--- src/rtl/audio_frame_cacher_if.sv ---
// Signal bundle between the frame cacher, the audio receiver, the DPRAM write
// port and the FFT loader.
interface audio_frame_cacher_if #(
   parameter int bw_fftp  = 11,
   parameter int bw_dpram = 12,
   parameter int bw_data  = 16
);

   logic                Enable;
   logic                SampleEn;
   logic [bw_data-1:0]  DataL;
   logic [bw_data-1:0]  DataR;
   logic                Consumed;
   logic [bw_dpram-1:0] RAM_WAddr;
   logic [bw_data-1:0]  RAM_D;
   logic                RAM_WE;
   logic                StartLoader;
   logic                Full;
   logic                Overrun;
   logic [bw_fftp-1:0]  Level;

   modport master (
      input  Enable, SampleEn, DataL, DataR, Consumed,
      output RAM_WAddr, RAM_D, RAM_WE, StartLoader, Full, Overrun, Level
   );

   modport slave (
      output Enable, SampleEn, DataL, DataR, Consumed,
      input  RAM_WAddr, RAM_D, RAM_WE, StartLoader, Full, Overrun, Level
   );

endinterface

--- src/rtl/audio_frame_cacher.sv ---
// Write side of the spectrum waveform DPRAM: captures one frame of stereo pairs
// (L in the lower half, R in the upper half) and freezes it until consumed.
module audio_frame_cacher #(
   parameter int bw_fftp  = 11,
   parameter int bw_dpram = 12,
   parameter int bw_data  = 16
) (
   input  logic                 Clock,
   input  logic                 Reset,
   audio_frame_cacher_if.master bus
);

   typedef enum logic [1:0] {S_IDLE, S_FILL, S_FULL} state_t;
   typedef enum logic [1:0] {WR_IDLE, WR_LEFT, WR_RIGHT} wr_phase_t;

   localparam logic [bw_fftp-1:0] idx_one = 1;

   state_t              state, state_nx;
   wr_phase_t           phase, phase_nx;
   logic [bw_fftp-1:0]  idx, idx_nx;
   logic [bw_data-1:0]  hold_r, hold_r_nx;

   logic                ram_we, ram_we_nx;
   logic [bw_dpram-1:0] ram_waddr, ram_waddr_nx;
   logic [bw_data-1:0]  ram_d, ram_d_nx;
   logic                start_loader, start_nx;
   logic                full, full_nx;
   logic                overrun, overrun_nx;

   logic                filling;
   logic                accept;
   logic                collide;
   logic                frame_end;

   // A strobe is taken only when both writes of the previous pair are done.
   assign filling   = bus.Enable && (state == S_FILL);
   assign accept    = filling && bus.SampleEn && (phase == WR_IDLE);
   assign collide   = filling && bus.SampleEn && (phase != WR_IDLE);
   assign frame_end = filling && (phase == WR_RIGHT) && (idx == '1);

   always_ff @(posedge Clock) begin
      if (Reset) begin
         state        <= S_IDLE;
         phase        <= WR_IDLE;
         idx          <= '0;
         hold_r       <= '0;
         ram_we       <= 1'b0;
         ram_waddr    <= '0;
         ram_d        <= '0;
         start_loader <= 1'b0;
         full         <= 1'b0;
         overrun      <= 1'b0;
      end else begin
         state        <= state_nx;
         phase        <= phase_nx;
         idx          <= idx_nx;
         hold_r       <= hold_r_nx;
         ram_we       <= ram_we_nx;
         ram_waddr    <= ram_waddr_nx;
         ram_d        <= ram_d_nx;
         start_loader <= start_nx;
         full         <= full_nx;
         overrun      <= overrun_nx;
      end
   end

   always_comb begin
      state_nx  = state;
      phase_nx  = phase;
      idx_nx    = idx;
      hold_r_nx = hold_r;
      if (!bus.Enable) begin
         // Dropping Enable abandons any half-written pair.
         state_nx = S_IDLE;
         phase_nx = WR_IDLE;
         idx_nx   = '0;
      end else begin
         unique case (state)
            S_IDLE:  state_nx = S_FILL;
            S_FILL:  if (frame_end) state_nx = S_FULL;
            S_FULL:  if (bus.Consumed) state_nx = S_FILL;
            default: state_nx = S_IDLE;
         endcase
         unique case (phase)
            WR_IDLE:  if (accept) phase_nx = WR_LEFT;
            WR_LEFT:  phase_nx = WR_RIGHT;
            WR_RIGHT: begin
               phase_nx = WR_IDLE;
               idx_nx   = idx + idx_one;
            end
            default:  phase_nx = WR_IDLE;
         endcase
         if (accept) hold_r_nx = bus.DataR;
      end
   end

   always_comb begin
      ram_we_nx    = 1'b0;
      ram_waddr_nx = ram_waddr;
      ram_d_nx     = ram_d;
      if (accept) begin
         ram_we_nx    = 1'b1;
         ram_waddr_nx = {1'b0, idx};
         ram_d_nx     = bus.DataL;
      end else if (bus.Enable && (phase == WR_LEFT)) begin
         ram_we_nx    = 1'b1;
         ram_waddr_nx = {1'b1, idx};
         ram_d_nx     = hold_r;
      end
      start_nx   = frame_end;
      full_nx    = (state_nx == S_FULL);
      overrun_nx = overrun | collide;
   end

   assign bus.RAM_WE      = ram_we;
   assign bus.RAM_WAddr   = ram_waddr;
   assign bus.RAM_D       = ram_d;
   assign bus.StartLoader = start_loader;
   assign bus.Full        = full;
   assign bus.Overrun     = overrun;
   assign bus.Level       = idx;

endmodule

--- src/flat_wrapper.sv ---
// flat-port wrapper written by rule: the top's interface ports become plain ports
module audio_frame_cacher_flat 
#(
   parameter int bw_fftp  = 11,
   parameter int bw_dpram = 12,
   parameter int bw_data  = 16
)
  (Clock, Reset, bus_Enable, bus_SampleEn, bus_DataL, bus_DataR, bus_Consumed, bus_RAM_WAddr, bus_RAM_D, bus_RAM_WE, bus_StartLoader, bus_Full, bus_Overrun, bus_Level);
  audio_frame_cacher_if #(.bw_fftp(bw_fftp), .bw_dpram(bw_dpram), .bw_data(bw_data)) bus_i ();
  input  logic Clock;
  input  logic Reset;
  input wire logic [$bits(bus_i.Enable)-1:0] bus_Enable;
  input wire logic [$bits(bus_i.SampleEn)-1:0] bus_SampleEn;
  input wire logic [$bits(bus_i.DataL)-1:0] bus_DataL;
  input wire logic [$bits(bus_i.DataR)-1:0] bus_DataR;
  input wire logic [$bits(bus_i.Consumed)-1:0] bus_Consumed;
  output wire logic [$bits(bus_i.RAM_WAddr)-1:0] bus_RAM_WAddr;
  output wire logic [$bits(bus_i.RAM_D)-1:0] bus_RAM_D;
  output wire logic [$bits(bus_i.RAM_WE)-1:0] bus_RAM_WE;
  output wire logic [$bits(bus_i.StartLoader)-1:0] bus_StartLoader;
  output wire logic [$bits(bus_i.Full)-1:0] bus_Full;
  output wire logic [$bits(bus_i.Overrun)-1:0] bus_Overrun;
  output wire logic [$bits(bus_i.Level)-1:0] bus_Level;
  assign bus_i.Enable = bus_Enable;
  assign bus_i.SampleEn = bus_SampleEn;
  assign bus_i.DataL = bus_DataL;
  assign bus_i.DataR = bus_DataR;
  assign bus_i.Consumed = bus_Consumed;
  assign bus_RAM_WAddr = bus_i.RAM_WAddr;
  assign bus_RAM_D = bus_i.RAM_D;
  assign bus_RAM_WE = bus_i.RAM_WE;
  assign bus_StartLoader = bus_i.StartLoader;
  assign bus_Full = bus_i.Full;
  assign bus_Overrun = bus_i.Overrun;
  assign bus_Level = bus_i.Level;
  audio_frame_cacher #(.bw_fftp(bw_fftp), .bw_dpram(bw_dpram), .bw_data(bw_data)) u_core (.Clock(Clock), .Reset(Reset), .bus(bus_i));
endmodule
--- config.mk ---
export PLATFORM = ihp-sg13g2
export DESIGN_NAME = audio_frame_cacher_flat
export DESIGN_NICKNAME = d
export VERILOG_FILES = /design/src/rtl/audio_frame_cacher_if.sv /design/src/rtl/audio_frame_cacher.sv /design/src/flat_wrapper.sv
export SDC_FILE = /design/constraint.sdc
export NUM_CORES = 1
export LEC_CHECK = 0
export ABC_AREA = 1
export BUFFER_PORTS_ARGS = -buffer_cell sg13g2_buf_2
export CORE_ASPECT_RATIO = 1.5
export CORE_MARGIN = 35
export CORE_UTILIZATION = 48
export CTS_CLUSTER_SIZE = 8
export DETAILED_ROUTE_END_ITERATION = 16
export PLACE_DENSITY = 0.77
export SYNTH_ARGS = -nofsm -noshare
export SYNTH_HDL_FRONTEND = slang
export SYNTH_SLANG_ARGS = --single-unit
export TNS_END_PERCENT = 20
--- constraint.sdc ---
create_clock -name Clock -period 1 [get_ports Clock]
set_input_delay 0.2 -clock Clock [delete_from_list [all_inputs] [get_ports Clock]]
set_output_delay 0.2 -clock Clock [all_outputs]
set_load 0.02 [all_outputs]
==> metrics.md, run 1 <==
| Metric | Value |
|---|---|
| Status | complete, but fails checks |
| Failing checks | fanout limit, setup timing |
| Max-fanout violation count | 1 |
| F_max | 0.997 GHz |
| CTS hold repair buffers | 0 |
| FILL cells | 540 |
| CP required | 1.21 ns |
| Hold depth | 3 |
| Global-route wire length before repair | 17.2 mm |
| Slew Limit Fails | 0 |
| Max Cap Viol | 0 |
| Fraction of the yosys area taken by sequential cells | 0.563 |
| GP Congestion | 0.527 |
| Final setup violation count | 4 |
| CTS root buffer | buf_4 |
| Critical path arrival | 1.22 ns |
| Vias in the first global route | 2538 |
| Die height | 200 um |
| Die width | 157 um |
| Pleak | 247 nW |
| Worst hold endpoint | u_core.bus.RAM_D[9] |
| Highest Signal Layer | Metal4 |
| Slowest cell on crit path | dfrbpq_2 |
| Tightest Pin Transition | 0.204 ns |
| Initial Util | 0.500 |
| HP Start | bus_DataL[9] |
| Worst-path cell chain | inv_4, nand3_1, nor2b_2, nand2_2, buf_8, buf_8, nand2_2, nand2_2, a21oi_2, nor2_1 |
| Fin util | 0.707 |
| Syn avg cell area | 17.9 um^2 |
| Post-route cell area | 7620 um^2 |
| Mapped cell area | 5390 um^2 |
| First-pass DRT Iterations | 4 |
| WP buf/inv | 3 |
| Via Count | 2464 |
| Post-DRT Antenna Nets | 0 |
| Most frequent CP cell | nand2_2 |
| Worst-Skew Late Latency | 0.33 ns |
| DR WL Metal4 | 155 um |
| CTS max path bufs | 2 |
| Via density | 4.78 |
| Fin crit share | 1.00 |
| Period minus WS final | 1.00 ns |
| Worst slack at placement | -0.0878 ns |
| CP max FO | 8 |
| Cts bufs inserted | 17 |
| Synth unique cells | 23 |
| Metal3 WL | 4.95 mm |
| DRC violation count after routing | 0 |
| Synth area leaders | dfrbpq_1 56%, nand2_1 5.8%, nor2_1 4.7% |
| Routed length on Metal2 | 6.56 mm |
| CTS clk-pin slew, worst paths | 0.03 ns |
| FF-to-FF End | u_core.bus.RAM_D[15] |
| Buffers on Ports | 79 |
| Seq cells post-synth | 62 |
| DP HPWL | 9.36 mm |
| Total grt overflow | 0 |
| Max incr delay on CP | 0.19 ns |
| Tap Count | 0 |
| Most common cell after layout, fill and taps aside | buf_2 |
| Total wire length | 11.7 mm |
| Antenna cells | 0 |
| Clk_skew | 0.00416 ns |
| RR Startpoint | u_core.state[1] |
| Relative slew slack | 0.919 |
| Synth area leader | dfrbpq_1 |
| Cells after Synth | 301 |
| Total placed instance area | 6930 um^2 |
| IO Pins | 80 |
| Maximum number of pins on one net before global-route repair | 17 |
| FP Rows | 33 |
| Nets | 552 |
| Drt wl/cell | 22.7 um |
| Startpoint Class | flip-flop |
| Core footprint | 10800 um^2 |
| Worst r2r path cells | 10 |
| Peak VDD IR | 7170 uV |
| Flop-to-flop setup slack | -0.003 ns |
| Final Hold Vio Count | 0 |
| HP Class | in -> reg |
| DR iter-0 viols | 145 |
| Setup TNS | -0.00747 ns |
| PnR worst setup slack | -0.00326 ns |
| CP delay by family, top | simple AND/OR/NAND/NOR gates |
| PwrDens | 742 nW/um^2 |
| Worst hold slack | 0.0471 ns |
| CP Capture Type | flip-flop |
| Synthesis Warnings | 1 |
| # H-tree levels | 4 |
| Initial antenna violation count | 0 |
| Share of cells above drive strength 1 | 0.427 |
| Gr usage total | 0.0506 |
| CTS tree | built |
| RSZ-0062 raised after global routing | yes |
| Die area | 31300 um^2 |
| CTS sink count | 62 |
| Layout area overhead | 41.4% |
| Most frequent cells in the layout | 93 x buf_2, 62 x tiehi, 61 x dfrbpq_1 |
| Synth top area share | 0.563 |
| Crit Path Category | reg -> reg |
==> metrics by stage <==
step / instances / power [mW]
after global placement: 487 / 3.79
after floorplan: 362 / 3.65
after CTS: 511 / 5.69
final: 515 / 5.66
after detailed placement: 487 / 3.79
after global routing: 515 / 5.83
==> worst register-to-register path, stage delays in order, from the launching register on <==
cell and delay (ns):
dfrbpq_2 0.19, inv_4 0.02, nand3_1 0.10, nor2b_2 0.08, nand2_2 0.09, buf_8 0.11
buf_8 0.09, nand2_2 0.04, nand2_2 0.05, a21oi_2 0.07, nor2_1 0.04
==> per-layer routing <==
metal / track usage / vias up
Metal5: 0 / -
Metal4: 0 / 0
Metal3: 0.0797 / 25
Metal2: 0.128 / 1044
Metal1: - / 1395
==> registers in the layout, summed over array words and instances, names as in the netlist <==
register,flops
u_core.bus.RAM_WE,1
u_core.bus.Level,11
u_core.state,2
u_core.hold_r,16
u_core.phase,2
u_core.bus.StartLoader,1
u_core.bus.RAM_WAddr,12
u_core.bus.RAM_D,16
u_core.bus.Overrun,1
==> cell families after synthesis <==
kind of cell	after synthesis	share of synthesized area
buffers and inverters	31	0.0700
AO/OA/AOI/OAI	57	0.109
other	1	0.00135
flip-flops	62	0.563
AND/OR/NAND/NOR	150	0.256
==> synth_stat cells <==
master	n
dfrbpq_1	62
nor3_2	11
tiehi	1
inv_4	3
or3_1	1
a21oi_1	25
nor2_1	35
nand2_2	16
nor3_1	9
nand3_1	1
o21ai_1	19
nor2b_2	2
nor2_2	22
inv_2	1
nand4_1	2
buf_8	10
a21oi_2	13
nand2b_1	2
and2_1	3
inv_1	12
nor2b_1	3
buf_1	5
nand2_1	43
==> cell type report <==
type	instances	area, um^2	share of cell area
clock inverters	2	10.9	0.00143
clock buffers	17	392	0.0514
inverters	16	112	0.0148
multi-input cells	207	2070	0.272
repair buffers	149	1550	0.203
tie cells	62	450	0.0590
flip-flops and latches	62	3040	0.399
==> repair_timing <==
item / CTS / global route
setup endpoints to repair: 39 / 56
pin swaps: 0 / 6
setup buffers: 5 / 4
gates resized for setup: 7 / 39
gates cloned: 0 / 0
==> power breakdown <==
group | internal, mW | switching [mW]
Sequential | 3.43 | 0.0175
Combinational | 0.148 | 0.191
Clock | 1.21 | 0.667
==> worst max path at each step <==
stage                     from  slack, ns  cells past startpoint                    to
6_report       u_core.state[1]     -0.003                     10  u_core.bus.RAM_D[15]
5_1_grt        u_core.state[1]      -0.09                     10   u_core.bus.RAM_D[2]
4_1_cts        u_core.state[1]     -0.007                     10   u_core.bus.RAM_D[2]
3_5_place_dp        bus_Enable      -0.09                      9  u_core.bus.RAM_D[15]
3_3_place_gp        bus_Enable      -0.04                     10   u_core.bus.RAM_D[2]
2_1_floorplan  u_core.state[1]      0.006                      9   u_core.bus.RAM_D[0]
No activity file was read; power rests on OpenSTA's default activity.
==> run 2, diff against run 1 <==
Settings changed: PLACE_DENSITY 0.77 to 0.87.
==> metrics.md, run 2 (synthesized netlist as in run 1, its figures left out) <==
| Metric | Value |
|---|---|
| CP Capture Type | flip-flop |
| Fin crit share | 1.04 |
| Post-DRT Antenna Nets | 0 |
| Total placed instance area | 6950 um^2 |
| Die width | 157 um |
| Max-fanout violation count | 1 |
| Via Count | 2495 |
| Tap Count | 0 |
| Initial Util | 0.500 |
| CTS tree | built |
| CTS hold repair buffers | 0 |
| Drt wl/cell | 23.6 um |
| Total wire length | 12.1 mm |
| Relative slew slack | 0.925 |
| Vias in the first global route | 2549 |
| CP required | 1.21 ns |
| Slew Limit Fails | 0 |
| FILL cells | 519 |
| Antenna cells | 0 |
| Die height | 200 um |
| Via density | 4.87 |
| Die area | 31300 um^2 |
| Most common cell after layout, fill and taps aside | buf_2 |
| Period minus WS final | 1.04 ns |
| # H-tree levels | 4 |
| Total grt overflow | 0 |
| Final Hold Vio Count | 0 |
| Gr usage total | 0.0530 |
| Post-route cell area | 7520 um^2 |
| Worst-Skew Late Latency | 0.33 ns |
| DR WL Metal4 | 234 um |
| Tightest Pin Transition | 0.188 ns |
| DP HPWL | 9.95 mm |
| CP max FO | 6 |
| Maximum number of pins on one net before global-route repair | 17 |
| CTS sink count | 62 |
| Initial antenna violation count | 0 |
| Failing checks | fanout limit, setup timing |
| IO Pins | 80 |
| Core footprint | 10800 um^2 |
| Peak VDD IR | 9890 uV |
| PwrDens | 750 nW/um^2 |
| Metal3 WL | 4.72 mm |
| First-pass DRT Iterations | 4 |
| Crit Path Category | reg -> reg |
| Most frequent cells in the layout | 91 x buf_2, 62 x tiehi, 60 x dfrbpq_1 |
| CTS max path bufs | 2 |
| RSZ-0062 raised after global routing | yes |
| Layout area overhead | 39.5% |
| Clk_skew | 0.00806 ns |
| Buffers on Ports | 79 |
| DRC violation count after routing | 0 |
| F_max | 0.960 GHz |
| FP Rows | 33 |
| CTS clk-pin slew, worst paths | 0.03 ns |
| GP Congestion | 0.527 |
| Nets | 549 |
| Status | complete, but fails checks |
| Max Cap Viol | 0 |
| Cts bufs inserted | 17 |
| Pwr Total | 5.64 mW |
| Routed length on Metal2 | 7.13 mm |
| HP Class | in -> reg |
| CTS root buffer | buf_4 |
| Global-route wire length before repair | 17.8 mm |
| Pleak | 256 nW |
| Critical path arrival | 1.25 ns |
| PnR worst setup slack | -0.0420 ns |
| Final setup violation count | 14 |
| DR iter-0 viols | 127 |
| Share of cells above drive strength 1 | 0.408 |
| Startpoint Class | flip-flop |
## run 2: path summary, 6_finish.rpt
check | to | slack, ns | depth (start not counted) | from
max | u_core.bus.RAM_D[6] | -0.04 | 10 | u_core.state[1]
min | u_core.hold_r[8] | 0.05 | 3 | bus_DataR[8]
max reg2reg | u_core.bus.RAM_D[6] | -0.04 | 10 | u_core.state[1]
min reg2reg | u_core.bus.Overrun | 0.30 | 2 | u_core.bus.Overrun
## run 2: per-stage QoR
| stage | hold WS (ns) | utilization | std cells | setup TNS (ns) | worst slack (ns) |
|---|---|---|---|---|---|
| 2_1_floorplan | 0.286 | - | 362 | 0 | 0.00572 |
| 3_3_place_gp | 0.286 | 0.644 | 489 | -0.971 | -0.0421 |
| 3_5_place_dp | 0.302 | 0.644 | 489 | -2.17 | -0.0870 |
| 4_1_cts | 0.0260 | 0.688 | 514 | -0.0584 | -0.0175 |
| 5_1_grt | 0.0170 | 0.698 | 512 | -3.15 | -0.110 |
| 6_report | 0.0483 | 0.698 | 512 | -0.147 | -0.0420 |
## run 2: what timing repair did
| item | CTS | global route |
|---|---|---|
| resized for setup | 5 | 24 |
| pin swaps | 0 | 4 |
| setup buffers | 6 | 3 |
| setup endpoints to repair | 27 | 57 |
## run 2: cell type report
type | count | area [um^2] | share of cell area
multi-input combinational | 207 | 2010 | 0.267
inverter | 16 | 105 | 0.0140
timing repair buffer | 146 | 1520 | 0.201
clock buffer | 17 | 392 | 0.0521
clock inverter | 2 | 10.9 | 0.00145
sequential | 62 | 3040 | 0.404
tie | 62 | 450 | 0.0598
## run 2: routing by layer
metal / GRT usage / share of wire
Metal5: 0 / 0
Metal2: 0.141 / 0.59
Metal4: 0 / 0.019
Metal3: 0.0775 / 0.39
## run 2: critical path, stage by stage (launching register included)
cell and delay (ns):
dfrbpq_2 0.19, inv_4 0.03, nand3_1 0.11, nor2b_2 0.08, nand2_2 0.06, buf_4 0.10, buf_2 0.09, nand2_1 0.05
nand2_2 0.06, a21oi_2 0.08, nor2_2 0.06
## run 2: power breakdown
part	switching (mW)	internal, mW	total, mW
combinational	0.188	0.145	0.333
sequential	0.0183	3.43	3.45
clock	0.653	1.21	1.86
total	0.859	4.78	5.64
==> run 3, diff against run 2 <==
Settings changed: CORE_UTILIZATION 48 to 49, CTS_BUF_LIST set to sg13g2_buf_8, PLACE_DENSITY 0.87 to 0.89, TNS_END_PERCENT 20 to 100.
==> metrics.md, run 3 (synthesized netlist as in run 1, its figures left out) <==
| Metric | Value |
|---|---|
| Status | complete, but fails checks |
| Failing checks | fanout limit, setup timing |
| Hold depth | 3 |
| Post-DRT Antenna Nets | 0 |
| Maximum number of pins on one net before global-route repair | 17 |
| Peak VDD IR | 17000 uV |
| Drt wl/cell | 24.5 um |
| CTS sink count | 62 |
| DR iter-0 viols | 127 |
| Worst hold endpoint | u_core.bus.RAM_D[0] |
| Layout area overhead | 44.4% |
| # H-tree levels | 4 |
| Global routing's busiest layer | Metal2 |
| Final Hold Vio Count | 0 |
| Via Count | 2634 |
| GP Congestion | 0.531 |
| Slowest cell on crit path | dfrbpq_2 |
| Buffers on Ports | 79 |
| Pleak | 241 nW |
| CTS max path bufs | 2 |
| Setup TNS | -0.189 ns |
| FP Rows | 33 |
| Worst-Skew Late Latency | 0.22 ns |
| RR Startpoint | u_core.state[1] |
| Core footprint | 10700 um^2 |
| Gr usage total | 0.0553 |
| Antenna cells | 0 |
| Worst r2r path cells | 9 |
| F_max | 0.966 GHz |
| Crit Path Category | reg -> reg |
| Tap Count | 0 |
| CP required | 1.09 ns |
| Initial Util | 0.506 |
| PwrDens | 738 nW/um^2 |
| PnR worst setup slack | -0.0353 ns |
| First-pass DRT Iterations | 4 |
| IO Pins | 80 |
| Share of cells above drive strength 1 | 0.399 |
| Vias in the first global route | 2604 |
| Fin crit share | 1.04 |
| CTS tree | built |
| DP HPWL | 10.0 mm |
| CTS clk-pin slew, worst paths | 0.03 ns |
| Total wire length | 12.9 mm |
| Pwr Total | 5.75 mW |
| Max incr delay on CP | 0.19 ns |
| Critical path arrival | 1.12 ns |
| Initial antenna violation count | 0 |
| Clk_skew | 0.00343 ns |
| Final setup violation count | 17 |
| Cts bufs inserted | 17 |
| Most frequent CP cell | nand2_2 |
| Most common cell after layout, fill and taps aside | buf_2 |
| CTS root buffer | buf_8 |
| Metal4 Use GR | 0 |
| FF-to-FF End | u_core.bus.RAM_WAddr[4] |
| CP Capture Type | flip-flop |
| HP Class | in -> reg |
| Tightest Pin Transition | 0.182 ns |
| Global-route wire length before repair | 18.5 mm |
| Startpoint Class | flip-flop |
| Worst-path cell chain | inv_4, nand3_1, nor2b_2, nand2_2, nand2_2, buf_8, buf_16, nor2_2, nor3_2 |
| Nets | 563 |
| Die height | 198 um |
| Worst slack at placement | -0.116 ns |
| Max-fanout violation count | 1 |
| Flop-to-flop setup slack | -0.04 ns |
| CTS hold repair buffers | 0 |
| RSZ-0062 raised after global routing | yes |
| GR Layer Usage Metal3 | 0.0846 |
| Relative slew slack | 0.928 |
| Max Cap Viol | 0 |
| Die width | 156 um |
| Most frequent cells in the layout | 85 x buf_2, 62 x tiehi, 61 x dfrbpq_1 |
| Die area | 30900 um^2 |
| CP max FO | 8 |
| Fin util | 0.731 |
| HP Start | bus_DataL[0] |
| Total grt overflow | 0 |
| Via density | 5.01 |
| Crit path launch | u_core.state[1] |
| Period minus WS final | 1.04 ns |
| Metal2 usage | 0.143 |
| Slew Limit Fails | 0 |
| DRC violation count after routing | 0 |
run 3: cell count changes in the layout (fill, tap and decap cells not counted), sizes merged:
cell  before  now
buf      163  177
run 3: worst max-delay path by stage:
stage          cells past startpoint  slack [ns]                       to
2_1_floorplan                      9       0.006      u_core.bus.RAM_D[0]
3_3_place_gp                       9       -0.10        u_core.bus.RAM_WE
3_5_place_dp                       9       -0.12        u_core.bus.RAM_WE
4_1_cts                            9       -0.01      u_core.bus.RAM_D[4]
5_1_grt                            8       -0.11  u_core.bus.RAM_WAddr[4]
6_report                           9       -0.04  u_core.bus.RAM_WAddr[4]
run 3: area by class of cell:
type / count / area (um^2)
Sequential cell: 62 / 3040
Inverter: 16 / 112
Clock inverter: 2 / 10.9
Timing Repair Buffer: 160 / 1730
Multi-Input combinational cell: 207 / 2050
Tie cell: 62 / 450
Clock buffer: 17 / 401
Fill cell: 473 / 2870
run 3: critical path, delay by kind of cell, from the launching register on:
kind	cells	cell delay (ns)
buffers and inverters	3	0.23
and+or+nand+nor	6	0.48
DFF	1	0.19
run 3: metal layers:
metal   vias up  wire length, um  share of wire
Metal1     1416                -              -
Metal2     1176             7430           0.58
Metal3       42             5230           0.41
Metal4        0              217          0.017
Metal5        -                0              0
run 3: repair_timing:
item                       4_1_cts  5_1_grt
resized for setup                9       30
setup endpoints to repair       27       53
pin swaps                        3       11
setup buffers                   14        4
run 3: report_power, final:
part | total, mW | switching [mW] | internal (mW)
Combinational | 0.366 | 0.201 | 0.165
Clock | 1.93 | 0.692 | 1.24
Sequential | 3.45 | 0.0181 | 3.43
Total | 5.75 | 0.911 | 4.83
run 3: stage by stage:
stage	hold WS, ns	cells	instance area [um^2]
after floorplan	0.286	362	5840
after global placement	0.291	490	6970
after detailed placement	0.289	490	6970
after CTS	0.138	523	7560
after global routing	0.133	526	7790
final	0.149	526	7790
